===== src/rtl/circle_pkg.sv =====
// Shared constants and types for the circle sprite RAM controller.
// RAM address layout: {frame, row[3:0], col[3:0]}.
package circle_pkg;
    localparam int AW       = 9;
    localparam int DW       = 3;
    localparam int SPR_LOG2 = 4;
    localparam int XW       = 8;
    localparam int YW       = 8;

    localparam logic [DW-1:0] TRANSP = 3'b000;

    typedef enum logic {IDLE, CLEAR} wr_state_t;
    typedef logic [AW-1:0] ram_addr_t;
endpackage


===== src/rtl/circle_addr_gen.sv =====
// Render stages 0/1: sprite bounding-box test on the incoming pixel and
// registered RAM read address / read enable.
module circle_addr_gen
    import circle_pkg::*;
(
    input  logic          clock,
    input  logic          reset,
    input  logic          pix_valid,
    input  logic [XW-1:0] pix_x,
    input  logic [YW-1:0] pix_y,
    input  logic [XW-1:0] spr_x,
    input  logic [YW-1:0] spr_y,
    input  logic          frame_sel,
    output logic          valid_q,
    output logic          ram_re,
    output ram_addr_t     ram_raddr
);
    logic [XW:0] dx;
    logic [YW:0] dy;
    logic        in_box;

    // The extra top bit catches the borrow, so pixels left of or above the
    // sprite fail the box test instead of wrapping into it.
    always_comb begin
        dx     = {1'b0, pix_x} - {1'b0, spr_x};
        dy     = {1'b0, pix_y} - {1'b0, spr_y};
        in_box = pix_valid && (dx[XW:SPR_LOG2] == '0) && (dy[YW:SPR_LOG2] == '0);
    end

    // NOTE: sequential state uses non-blocking (<=) so every register samples
    // the pre-edge values of its inputs.
    always_ff @(posedge clock or posedge reset) begin
        if (reset) begin
            valid_q   <= 1'b0;
            ram_re    <= 1'b0;
            ram_raddr <= '0;
        end else begin
            valid_q   <= pix_valid;
            ram_re    <= in_box;
            ram_raddr <= {frame_sel, dy[SPR_LOG2-1:0], dx[SPR_LOG2-1:0]};
        end
    end
endmodule


===== src/rtl/circle_ram_ctrl.sv =====
// Circle sprite RAM controller: 2-cycle render read pipeline plus arbitration
// of the single write port between the host and the bulk-clear engine.
module circle_ram_ctrl
    import circle_pkg::*;
(
    input  logic          clock,
    input  logic          reset,
    input  logic          pix_valid,
    input  logic [XW-1:0] pix_x,
    input  logic [YW-1:0] pix_y,
    input  logic [XW-1:0] spr_x,
    input  logic [YW-1:0] spr_y,
    input  logic          frame_sel,
    output logic          out_valid,
    output logic          out_hit,
    output logic [DW-1:0] out_color,
    input  logic          host_req,
    input  logic [AW-1:0] host_addr,
    input  logic [DW-1:0] host_data,
    output logic          host_ack,
    input  logic          clear_start,
    input  logic [DW-1:0] clear_value,
    output logic          clear_busy,
    output logic          clear_done,
    output logic          ram_we,
    output logic [AW-1:0] ram_waddr,
    output logic [DW-1:0] ram_wdata,
    output logic          ram_re,
    output logic [AW-1:0] ram_raddr,
    input  logic [DW-1:0] ram_rdata
);
    logic valid_q;
    logic box_q2;

    circle_addr_gen u_addr_gen (
        .clock     (clock),
        .reset     (reset),
        .pix_valid (pix_valid),
        .pix_x     (pix_x),
        .pix_y     (pix_y),
        .spr_x     (spr_x),
        .spr_y     (spr_y),
        .frame_sel (frame_sel),
        .valid_q   (valid_q),
        .ram_re    (ram_re),
        .ram_raddr (ram_raddr)
    );

    // Stage 2: ram_rdata is already registered inside the RAM, so hit/colour
    // are formed directly from it against the piped box flag.
    always_ff @(posedge clock or posedge reset) begin
        if (reset) begin
            out_valid <= 1'b0;
            box_q2    <= 1'b0;
        end else begin
            out_valid <= valid_q;
            box_q2    <= ram_re;
        end
    end

    assign out_hit   = box_q2 && (ram_rdata != TRANSP);
    assign out_color = out_hit ? ram_rdata : TRANSP;

    // Write-port FSM. cnt has one extra bit: cnt[AW] marks "all 512 issued".
    wr_state_t       state, state_n;
    logic [AW:0]     cnt, cnt_n;
    logic [DW-1:0]   clr_val, clr_val_n;
    logic            we_n, ack_n, busy_n, done_n;
    logic [AW-1:0]   waddr_n;
    logic [DW-1:0]   wdata_n;

    always_ff @(posedge clock or posedge reset) begin
        if (reset) begin
            state      <= IDLE;
            cnt        <= '0;
            clr_val    <= '0;
            ram_we     <= 1'b0;
            ram_waddr  <= '0;
            ram_wdata  <= '0;
            host_ack   <= 1'b0;
            clear_busy <= 1'b0;
            clear_done <= 1'b0;
        end else begin
            state      <= state_n;
            cnt        <= cnt_n;
            clr_val    <= clr_val_n;
            ram_we     <= we_n;
            ram_waddr  <= waddr_n;
            ram_wdata  <= wdata_n;
            host_ack   <= ack_n;
            clear_busy <= busy_n;
            clear_done <= done_n;
        end
    end

    // NOTE: every signal gets a default before the case, so no path can leave
    // one unassigned and infer a latch.
    always_comb begin
        state_n   = state;
        cnt_n     = cnt;
        clr_val_n = clr_val;
        we_n      = 1'b0;
        waddr_n   = ram_waddr;
        wdata_n   = ram_wdata;
        ack_n     = 1'b0;
        busy_n    = clear_busy;
        done_n    = 1'b0;
        case (state)
            IDLE: begin
                if (clear_start) begin
                    state_n   = CLEAR;
                    cnt_n     = '0;
                    clr_val_n = clear_value;
                    busy_n    = 1'b1;
                end else if (host_req && !host_ack) begin
                    // Gating on host_ack limits a held request to one write per 2 cycles.
                    we_n    = 1'b1;
                    waddr_n = host_addr;
                    wdata_n = host_data;
                    ack_n   = 1'b1;
                end
            end
            CLEAR: begin
                if (cnt[AW]) begin
                    state_n = IDLE;
                    busy_n  = 1'b0;
                    done_n  = 1'b1;
                end else begin
                    we_n    = 1'b1;
                    waddr_n = cnt[AW-1:0];
                    wdata_n = clr_val;
                    cnt_n   = cnt + (AW+1)'(1);
                end
            end
            default: state_n = IDLE;
        endcase
    end
endmodule


===== config.mk =====
export PLATFORM = asap7
export DESIGN_NAME = circle_ram_ctrl
export DESIGN_NICKNAME = d
export VERILOG_FILES = /design/src/rtl/circle_pkg.sv /design/src/rtl/circle_addr_gen.sv /design/src/rtl/circle_ram_ctrl.sv
export SDC_FILE = /design/constraint.sdc
export NUM_CORES = 1
export LEC_CHECK = 0
export ABC_AREA = 1
export BUFFER_PORTS_ARGS = -buffer_cell BUFx3_ASAP7_75t_R
export CAP_MARGIN = 5
export CORE_UTILIZATION = 46
export CORNER = BC
export CTS_BUF_LIST = BUFx8_ASAP7_75t_R
export CTS_CLUSTER_DIAMETER = 50
export DETAILED_ROUTE_END_ITERATION = 10
export HOLD_SLACK_MARGIN = 8.0
export PLACE_DENSITY = 0.76
export SLEW_MARGIN = 20
export SYNTH_ARGS = -nofsm -noshare
export SYNTH_HDL_FRONTEND = slang
export SYNTH_SLANG_ARGS = --single-unit

===== constraint.sdc =====
# times in ps, capacitances in fF
create_clock -name clock -period 180 [get_ports clock]
set_input_delay 27 -clock clock [delete_from_list [all_inputs] [get_ports clock]]
set_output_delay 27 -clock clock [all_outputs]
set_load 3 [all_outputs]

=== Yosys cells after proc, flatten, opt, wreduce, memory -nomap -nowiden ===
Index checks and enable logic that the tools add are counted.

* $add $sub $neg: 3
* Eq/ne operators: 5
* Muxes and demuxes: 24
* Bitwise gates (word level): 1
* Reduce and logical (&&, ||, !) cells: 12

{| class="wikitable"
|+ Operator list
! kind !! count
|-
| two-way mux 9 bit || 3
|-
| two-way mux 10 bit || 2
|-
| one-hot mux 10 bit (2 select lines) || 1
|-
| one-hot mux 9 bit (2 select lines) || 1
|-
| subtractor 8 x 8 -> 9 bit || 2
|-
| two-way mux 3 bit || 4
|-
| adder 10 x 1 -> 10 bit, second input constant || 1
|-
| logical NOT 5 bit || 2
|-
| two-way mux 1 bit || 9
|-
| != test 2 bit, second input constant || 4
|-
| one-hot mux 1 bit (2 select lines) || 3
|-
| one-hot mux 3 bit (2 select lines) || 1
|-
| AND reduction 2 bit || 3
|-
| logical AND 1 bit || 4
|-
| AND reduction 3 bit || 1
|-
| nonzero test 3 bit || 1
|-
| != test 2 x 1 -> 1 bit, second input constant || 1
|-
| logical NOT 1 bit || 1
|-
| NOT 1 bit || 1
|}

* Bits in registers: 43
* Input bits: 56
* Output and inout bits: 31
* Word-level logic and storage cells: 60

=== Logic depth before layout (Yosys ltp) ===
Gate-level depths: netlist of the first run.

* Word-level depth: 5
* Gate-level depth with buffers: 13
* Gate-level depth less buffers: 13

=== Hierarchy ===
Synthesis of the first run repeated with hierarchy kept, for this count alone.

* Cell total of the unflattened synthesis: 359
* Area, all modules: 45.067 um^2

{| class="wikitable"
|+ By module, submodules not included
! module !! times used !! cells each !! area an instance (um^2) !! seq. area each (um^2)
|-
| circle_ram_ctrl || 1 || 178 || 24.873 || 12.131
|-
| circle_addr_gen || 1 || 181 || 20.193 || 4.170
|}

=== Worst setup path after synthesis of the first run ===
Ideal clock, no wire load.

* Path kind: input to register
* Start: input port spr_y[0]
* End: register u_addr_gen.ram_re
* Setup time: 14.8 ps
* Arrival time: 168.4 ps
* Data required time: 165.2 ps
* Setup slack: -3.2 ps
* Stages: 12
* Path buffers: 0
* Cell sequence: INVx1 -> NOR2x1 -> INVx1 -> FAx1 -> INVx1 -> NAND3x1 -> NAND2x1 -> XOR2x2 -> NAND2x1 -> NOR2x1 -> NAND2x1 -> NOR2x2

* Cells in the longest elaborated chain, start to end: 3

{| class="wikitable"
|+ RTL lines
! element !! RTL line !! RTL
|-
| start, declared || circle_ram_ctrl.sv:12 || <nowiki>input logic [YW-1:0] spr_y,</nowiki>
|-
| subtractor 8 x 8 -> 9 bit || circle_addr_gen.sv:26 || <nowiki>dy = {1'b0, pix_y} - {1'b0, spr_y};</nowiki>
|-
| logical NOT 5 bit || circle_addr_gen.sv:27 || <nowiki>in_box = pix_valid && (dx[XW:SPR_LOG2] == '0) && (dy[YW:SPR_LOG2] == '0);</nowiki>
|-
| logical AND 1 bit || circle_addr_gen.sv:27 ||
|-
| via u_addr_gen.in_box || circle_addr_gen.sv:20 || <nowiki>logic in_box;</nowiki>
|-
| end signal, assigned || circle_addr_gen.sv:39 || <nowiki>ram_re <= in_box;</nowiki>
|-
| end, declared || circle_addr_gen.sv:15 || <nowiki>output logic ram_re,</nowiki>
|}

The timed path passes the listed nets, and every way through them passes these cells.
A chain may end at the register's enable or synchronous reset.

=== Worst setup path in the final report of the first run ===
* Start: register cnt[0]
* End: register cnt[8]

* Cells in the longest elaborated chain, start to end: 3

{| class="wikitable"
|+ RTL lines
! element !! RTL line !! RTL
|-
| start, declared || circle_ram_ctrl.sv:66 || <nowiki>logic [AW:0] cnt, cnt_n;</nowiki>
|-
| start signal, assigned || circle_ram_ctrl.sv:85 || <nowiki>cnt <= cnt_n;</nowiki>
|-
| adder 10 x 1 -> 10 bit || circle_ram_ctrl.sv:132 || <nowiki>cnt_n = cnt + (AW+1)'(1);</nowiki>
|-
| two-way mux 10 bit || circle_ram_ctrl.sv:124 || <nowiki>if (cnt[AW]) begin</nowiki>
|-
| one-hot mux 10 bit (2 select lines) || circle_ram_ctrl.sv:108 || <nowiki>case (state)</nowiki>
|}

Every way passes these cells. The select of a mux whose other input is x is not followed.

==> results of run 1 <==
worst reg2reg max path, stage by stage, from the launching register on:
cell,delay (ps)
DFFASRHQNx1,48
NOR2x2,14
AND3x2,19
AND3x4,20
NAND2x1,11
NOR2x1,16
AO21x2,24
OAI21x1,9
registers in the layout (all words and copies together) (netlist names):
register and flops:
clear_busy 1, host_ack 1, ram_wdata 3, u_addr_gen.ram_re 1, clear_done 1, u_addr_gen.valid_q 1
box_q2 1, ram_we 1, u_addr_gen.ram_raddr 9, cnt 10, out_valid 1, clr_val 3
ram_waddr 9, state 1
Yosys cell counts (all sizes together), types with 2 or more instances:
master     number
AOI21          14
NOR2           63
NAND2          47
XNOR2           9
AO22            3
AND2            6
OA21            2
BUF             7
AND3            3
OR2             2
OAI21          14
XOR2           13
AO32            4
AO21           33
FA              2
DFFASRHQN      43
NAND3           4
INV            85
through the flow:
| step | setup WS (ps) | total power, W |
|---|---|---|
| 6_report | 6.41 | 0.00143 |
| 4_1_cts | 4.76 | 0.00143 |
| 5_1_grt | 1.66 | 0.00148 |
| 3_5_place_dp | -18.3 | 0.00118 |
| 3_3_place_gp | -15.9 | 0.00117 |
| 2_1_floorplan | 2.41 | 0.000997 |
power groups by stage:
stage                     Combinational (W)  Sequential (W)  Clock (W)
after floorplan                    0.000471        0.000526          0
after global placement             0.000656        0.000519          0
after detailed placement           0.000663        0.000521          0
after CTS                          0.000669        0.000514   0.000243
after global routing               0.000714        0.000519   0.000252
final                              0.000680        0.000513   0.000237
cells in the final DEF, fill, tap and decap left out, types with 5 or more instances in the layout:
cell type,count
AND2x2,6
AO21x1,32
AOI21x1,14
BUFx2,12
BUFx3,101
BUFx8,5
DFFASRHQNx1,43
INVx1,81
NAND2x1,46
NOR2x1,59
OAI21x1,14
TIEHIx1,43
XNOR2x2,6
XOR2x2,13
routing by layer:
metal  wire length, um  vias to the layer above
M3                 366                      135
M1                   -                     1346
M4                  59                       50
M7                   0                        -
M6                   0                        0
M5                  50                        0
M2                 244                     1559
final cells by class:
type / instances / area, sq um
inverter: 85 / 3.82
sequential: 43 / 16.3
clock inverter: 1 / 0.0437
clock buffer: 5 / 0.875
fill: 543 / 36.5
multi-input combinational: 224 / 23.5
tie: 43 / 1.88
timing repair buffer: 115 / 10.0
tap: 72 / 2.10
logic make-up (layout without fill, tap and decap cells):
group / Yosys count / in the layout
xor gates and xnor gates: 22 / 22
adders and majority gates: 2 / 2
buffers and inverters: 92 / 206
DFF: 43 / 43
other: 1 / 43
and+or+nand+nor: 128 / 128
AOI/OAI and AO/OA: 72 / 72
path summary, 6_finish.rpt:
kind	to	depth (start not counted)	slack [ps]
min	u_addr_gen.ram_raddr[5]	3	9
min reg2reg	out_valid	1	31
min in group asynchronous	u_addr_gen.ram_re	3	17
max	cnt[8]	7	6
max in group asynchronous	ram_waddr[6]	4	107
max reg2reg	cnt[8]	7	6
repair_timing:
action                                  4_1_cts  5_1_grt
hold buffers                                 11        1
endpoints found under the setup margin        0        2
endpoints found under the hold margin        17        1
setup buffers                                 0        2
==> qor.yml, run 1 <==
clock_network:
  clk_pin_slew_ps: 11
  clk_latency_ps: 36
  cts-root-buf: "BUFx8"
  clock-sinks: 43
  cts_buffers: 5
  clock_path_buffers: 2
  cts_htree_levels: 2
  cts_tree: "built"
  cts_resized: 0
synth:
  synth_flop_cell: "DFFASRHQNx1"
  synth-adder-area-share_pct: 0.920
  synthCells: 360
  synth_compound_area_share_pct: 17.1
  synth_comb_area_leader: "simple AND/OR/NAND/NOR gates"
  postSynth.asyncResetShare_pct: 100
  mappedNetlistArea_sq_um: 44.4
  ys_seq_area_share_pct: 36.8
  yosysTopAreaCell: "DFFASRHQNx1"
  yosysUniqueCellTypes: 34
  netlist.area_leader.share_pct: 36.8
  synth.area.top_cells: "DFFASRHQNx1 (37%), NOR2x1 (12%), NAND2x1 (9.1%)"
  syn_avg_cell_area_sq_um: 0.123
  ys_ff_latch: 43
  synth-xor-area-share_pct: 8.05
  synth-warning-count: 1
  synth-simple-area-share_pct: 26.8
cells_and_area:
  antenna_cells: 0
  final_util_pct: 61.6
  layout-drive-gt1-share_pct: 31.6
  final_area_sq_um: 58.5
  area_growth_pct: 32.0
  instances_no_fill: 588
  nets: 575
die:
  start_util_pct: 46.7
  rows: 36
  die_area_sq_um: 140
  num_io_pins: 87
  die_w_um: 11.8
  core_sq_um: 95.0
  die_h_um: 11.8
worst_setup_path:
  r2r-start: "cnt[0]"
  critical_path.top_delay_family: "simple AND/OR/NAND/NOR gates"
  crit_chain: "NOR2x2 -> AND3x2 -> AND3x4 -> NAND2x1 -> NOR2x1 -> AO21x2 -> OAI21x1"
  crit_slowest_cell: "DFFASRHQNx1"
  cp-end-kind: "flip-flop"
  setup.worst_path.start_class: "flip-flop"
  worstSetupPathType: "flip-flop to flip-flop"
  worst-path-buf-inv: 0
  critPathMaxStageDelay_ps: 48
  crit_start: "cnt[0]"
  worstPathArrival_ps: 196
  worstPathRequired_ps: 202
  path_max_fanout: 4
pwr:
  ir_drop_uv: 9880
  p_int_w: 0.000918
  p_leak_nw: 31.4
  power_density_nw_per_um2: 24400
  p_sw_share_pct: 35.8
  power.share.sequential_pct: 35.9
  p_comb_share_pct: 47.5
  clockPowerShare_pct: 16.6
  switchingPower_w: 0.000512
sta:
  worst_pin_slew_ps: 75.0
  setup_viol: 0
  whs_ps: 8.75
  period_minus_slack_ps: 174
  fmax_mhz: 5760
  fin_crit_sh_pct: 96.4
  maxSlewViolCount: 0
  tns_ps: 0
  finClkSkew_ps: 1.58
  hold_viol_final: 0
  rsz0062_at_grt: "false"
  slew_headroom_pct: 76.6
detailed_routing:
  via_per_inst: 5.26
  first_pass_iters: 2
  finalWirelength_um: 720
  first_iter_violations: 38
  drc: 0
  wire_per_inst_um: 1.22
  vias: 3090
  ant_nets: 0
placed_design:
  numPortBuffers: 86
  gp_congestion: 0.570
  dp_hpwl_um: 617
  postPlaceCellArea_sq_um: 56.6
  dp_cells: 568
global_routing:
  grt_first_pass_wirelength_um: 1270
  use_m3_pct: 14.9
  grt_pass1_vias: 3292
  track_usage_pct: 6.73
  gr-usage-m2_pct: 12.6
  m4_usage_pct: 2.47
  top_usage_layer: "M3"
  overflow: 0
  grt_max_degree: 34
flow_run:
  cap_violations: 0
hold_path:
  worstHoldStart: "pix_y[1]"
  hp-class: "input pin to flip-flop"
status:
  status: "finished clean"
Power figures use the tool's default switching activity.
==> run 2, diff against run 1 <==
--- a/config.mk
+++ b/config.mk
@@ -10,2 +10,3 @@
 export CAP_MARGIN = 5
+export CORE_MARGIN = 1.2
 export CORE_UTILIZATION = 46
@@ -17,2 +18,3 @@
 export PLACE_DENSITY = 0.76
+export RECOVER_POWER = 100
 export SLEW_MARGIN = 20
==> constraint.sdc (replaced) <==
# times in ps, capacitances in fF
create_clock -name clock -period 180 [get_ports clock]
set_input_delay 9 -clock clock [delete_from_list [all_inputs] [get_ports clock]]
set_output_delay 9 -clock clock [all_outputs]
set_load 3 [all_outputs]
==> run 2 against run 1 <==
Effect of this change:
- die area rose by 6.9%
- setup slack got worse by 1.2 ps
- register-to-register slack barely moved
- design area rose by 2.7%
- clock power rose by 4%
- largest cell class unchanged
- via count rose by 6.9%
- flip-flop and latch count did not move
==> qor.yml, run 2 (same netlist as run 1, synthesis figures left out) <==
clock_network:
  cts_resized: 0  # unchanged
  cts_htree_levels: 2  # unchanged
  cts_tree: "built"
  clock_path_buffers: 2  # unchanged
  cts_buffers: 5  # unchanged
  clock-sinks: 43  # unchanged
  cts-root-buf: "BUFx8"
  clk_latency_ps: 36  # about the same
  clk_pin_slew_ps: 12  # about the same
global_routing:
  top_usage_layer: "M3"
  overflow: 0  # unchanged
  gr-usage-m2_pct: 12.9  # +0.27 points
  grt_first_pass_wirelength_um: 1370  # +8.4%
  use_m3_pct: 14.5  # -0.38 points
  m4_usage_pct: 2.26  # -0.21 points
  grt_pass1_vias: 3400  # +3.3%
  grt_max_degree: 44  # +29%
  track_usage_pct: 6.80  # +0.070 points
worst_setup_path:
  worstPathRequired_ps: 202  # about the same
  ff2ff_path_depth: 6  # -1
  cp-end-kind: "flip-flop"
  r2r_slack_ps: 5  # about the same
  worst-path-buf-inv: 1  # +1
  critPathMaxStageDelay_ps: 50  # +2 ps
  path_max_fanout: 4  # unchanged
  setup.worst_path.start_class: "flip-flop"
  r2r-start: "cnt[0]"
  crit_chain: "NOR2x2 -> AND3x2 -> AND3x4 -> INVx1 -> OR4x1 -> AOI21x1"
  worstPathArrival_ps: 197  # about the same
  worstSetupPathType: "flip-flop to flip-flop"
  critical_path.top_delay_family: "simple AND/OR/NAND/NOR gates"
  r2r_end: "cnt[7]"
  crit_slowest_cell: "DFFASRHQNx1"
sta:
  fin_crit_sh_pct: 97.1  # +0.64 points
  maxSlewViolCount: 0  # unchanged
  period_minus_slack_ps: 175  # +1.15 ps
  tns_ps: 0  # unchanged
  hold_viol_final: 0  # unchanged
  finClkSkew_ps: 1.66  # +0.0838 ps
  slew_headroom_pct: 53.7  # -23 points
  worst_pin_slew_ps: 148  # +73.2 ps
  setup_viol: 0  # unchanged
  fmax_mhz: 5720  # -0.66%
hold_path:
  holdPathStages: 4  # +1
  hp-class: "input pin to flip-flop"
  worstHoldStart: "spr_y[1]"
  min_to: "u_addr_gen.ram_raddr[7]"
pwr:
  clockPowerShare_pct: 17.2  # +0.6 points
  switchingPower_w: 0.000524  # +2.3%
  p_int_w: 0.000912  # -0.66%
  power.share.sequential_pct: 35.9  # about the same
  p_comb_share_pct: 46.9  # -0.6 points
  p_sw_share_pct: 36.5  # +0.68 points
  power_density_nw_per_um2: 23900  # -2.2%
  p_leak_nw: 31.5  # +0.29%
  ir_drop_uv: 8680  # -12%
cells_and_area:
  antenna_cells: 0  # unchanged
  largest_register: "cnt"
  area_growth_pct: 35.6
  layout_commonest_cell: "BUFx2"
  layout_common_cells: "BUFx2 (94), INVx1 (82), NOR2x1 (60), BUFx3 (54), NAND2x1 (47)"
  fill_cells: 511  # -5.9%
  largest_reg_flops: 10  # unchanged
  layout-drive-gt1-share_pct: 35.4  # +3.8 points
  multi_input_area_sq_um: 23.4  # -0.50%
  nets: 609  # +5.9%
  regArea_sq_um: 16.3  # unchanged
  final_area_sq_um: 60.1  # +2.7%
  top_regs: "cnt (10), ram_waddr (9), u_addr_gen.ram_raddr (9)"
placed_design:
  postPlaceCellArea_sq_um: 55.9  # -1.1%
  gp_congestion: 0.586  # +2.7%
  numPortBuffers: 86  # unchanged
  dp_hpwl_um: 642  # +4.2%
status:
  status: "finished clean"
die:
  die_area_sq_um: 149  # +6.9%
  start_util_pct: 48.0  # +1.3 points
  die_w_um: 12.2  # +3.4%
  rows: 35  # -2.8%
  core_sq_um: 92.4  # -2.8%
  num_io_pins: 87  # unchanged
  die_h_um: 12.2  # +3.4%
detailed_routing:
  first_pass_iters: 3  # +1
  vias: 3304  # +6.9%
  drc: 0  # unchanged
  via_per_inst: 5.32  # +1.2%
  first_iter_violations: 58  # +53%
  ant_nets: 0  # unchanged
  wire_per_inst_um: 1.28  # +4.2%
  finalWirelength_um: 792  # +10%
flow_run:
  cap_violations: 0  # unchanged
[run 2: timing repair]
action / 4_1_cts / 5_1_grt
hold buffers: 51 / 1
setup buffers: 0 / 1
endpoints found under the setup margin: 0 / 1
hold endpoints to repair: 67 / 1
[run 2: per-layer routing]
metal / wire (um) / part of all wire, %
M2: 260 / 33
M3: 405 / 51
M4: 64 / 8.1
M5: 62 / 7.8
M6: 0 / 0
M7: 0 / 0
[run 2: power groups by stage]
stage | registers (W) | logic [W] | clock network [W]
2_1_floorplan | 0.000526 | 0.000471 | 0
3_3_place_gp | 0.000519 | 0.000653 | 0
3_5_place_dp | 0.000522 | 0.000661 | 0
4_1_cts | 0.000516 | 0.000696 | 0.000248
5_1_grt | 0.000522 | 0.000707 | 0.000257
6_report | 0.000515 | 0.000674 | 0.000247
[run 2: area by class of cell]
| type | instances | share of cell area, % |
|---|---|---|
| multi-input cells | 224 | 38.9 |
| flip-flops and latches | 43 | 27.1 |
| repair buffers | 149 | 19.5 |
| inverters | 85 | 6.30 |
| well taps | 70 | 3.39 |
| tie cells | 43 | 3.13 |
| clock buffers | 5 | 1.45 |
| clock inverters | 2 | 0.194 |
[run 2: how the worst max path moves through the flow]
stage                  start  depth (start not counted)           endpoint
finish                cnt[0]                          6             cnt[7]
global route          cnt[0]                          7             cnt[7]
CTS                   cnt[0]                          6             cnt[7]
detailed placement  spr_y[0]                         14  u_addr_gen.ram_re
global placement    spr_y[0]                         14  u_addr_gen.ram_re
floorplan             cnt[1]                          7             cnt[8]
[run 2: per-stage QoR]
stage                     total power [W]  setup slack [ps]  std cells  hold slack (ps)  util (%)
final                             0.00144              5.26        621             8.34      65.1
after global routing              0.00149           -0.0251        621             8.19      65.1
after CTS                         0.00146              5.32        619             8.30      65.7
after detailed placement          0.00118             -1.05        561             9.27      60.6
after global placement            0.00117            -0.207        561             9.19      60.6
after floorplan                  0.000996              2.48        402           -0.972         -
[run 2: worst min-delay path, delay by kind of cell]
kind                      cells  cell delay, ps
buffers and inverters         1              11
AOI/OAI and AO/OA             2              16
xor gates and xnor gates      1              20
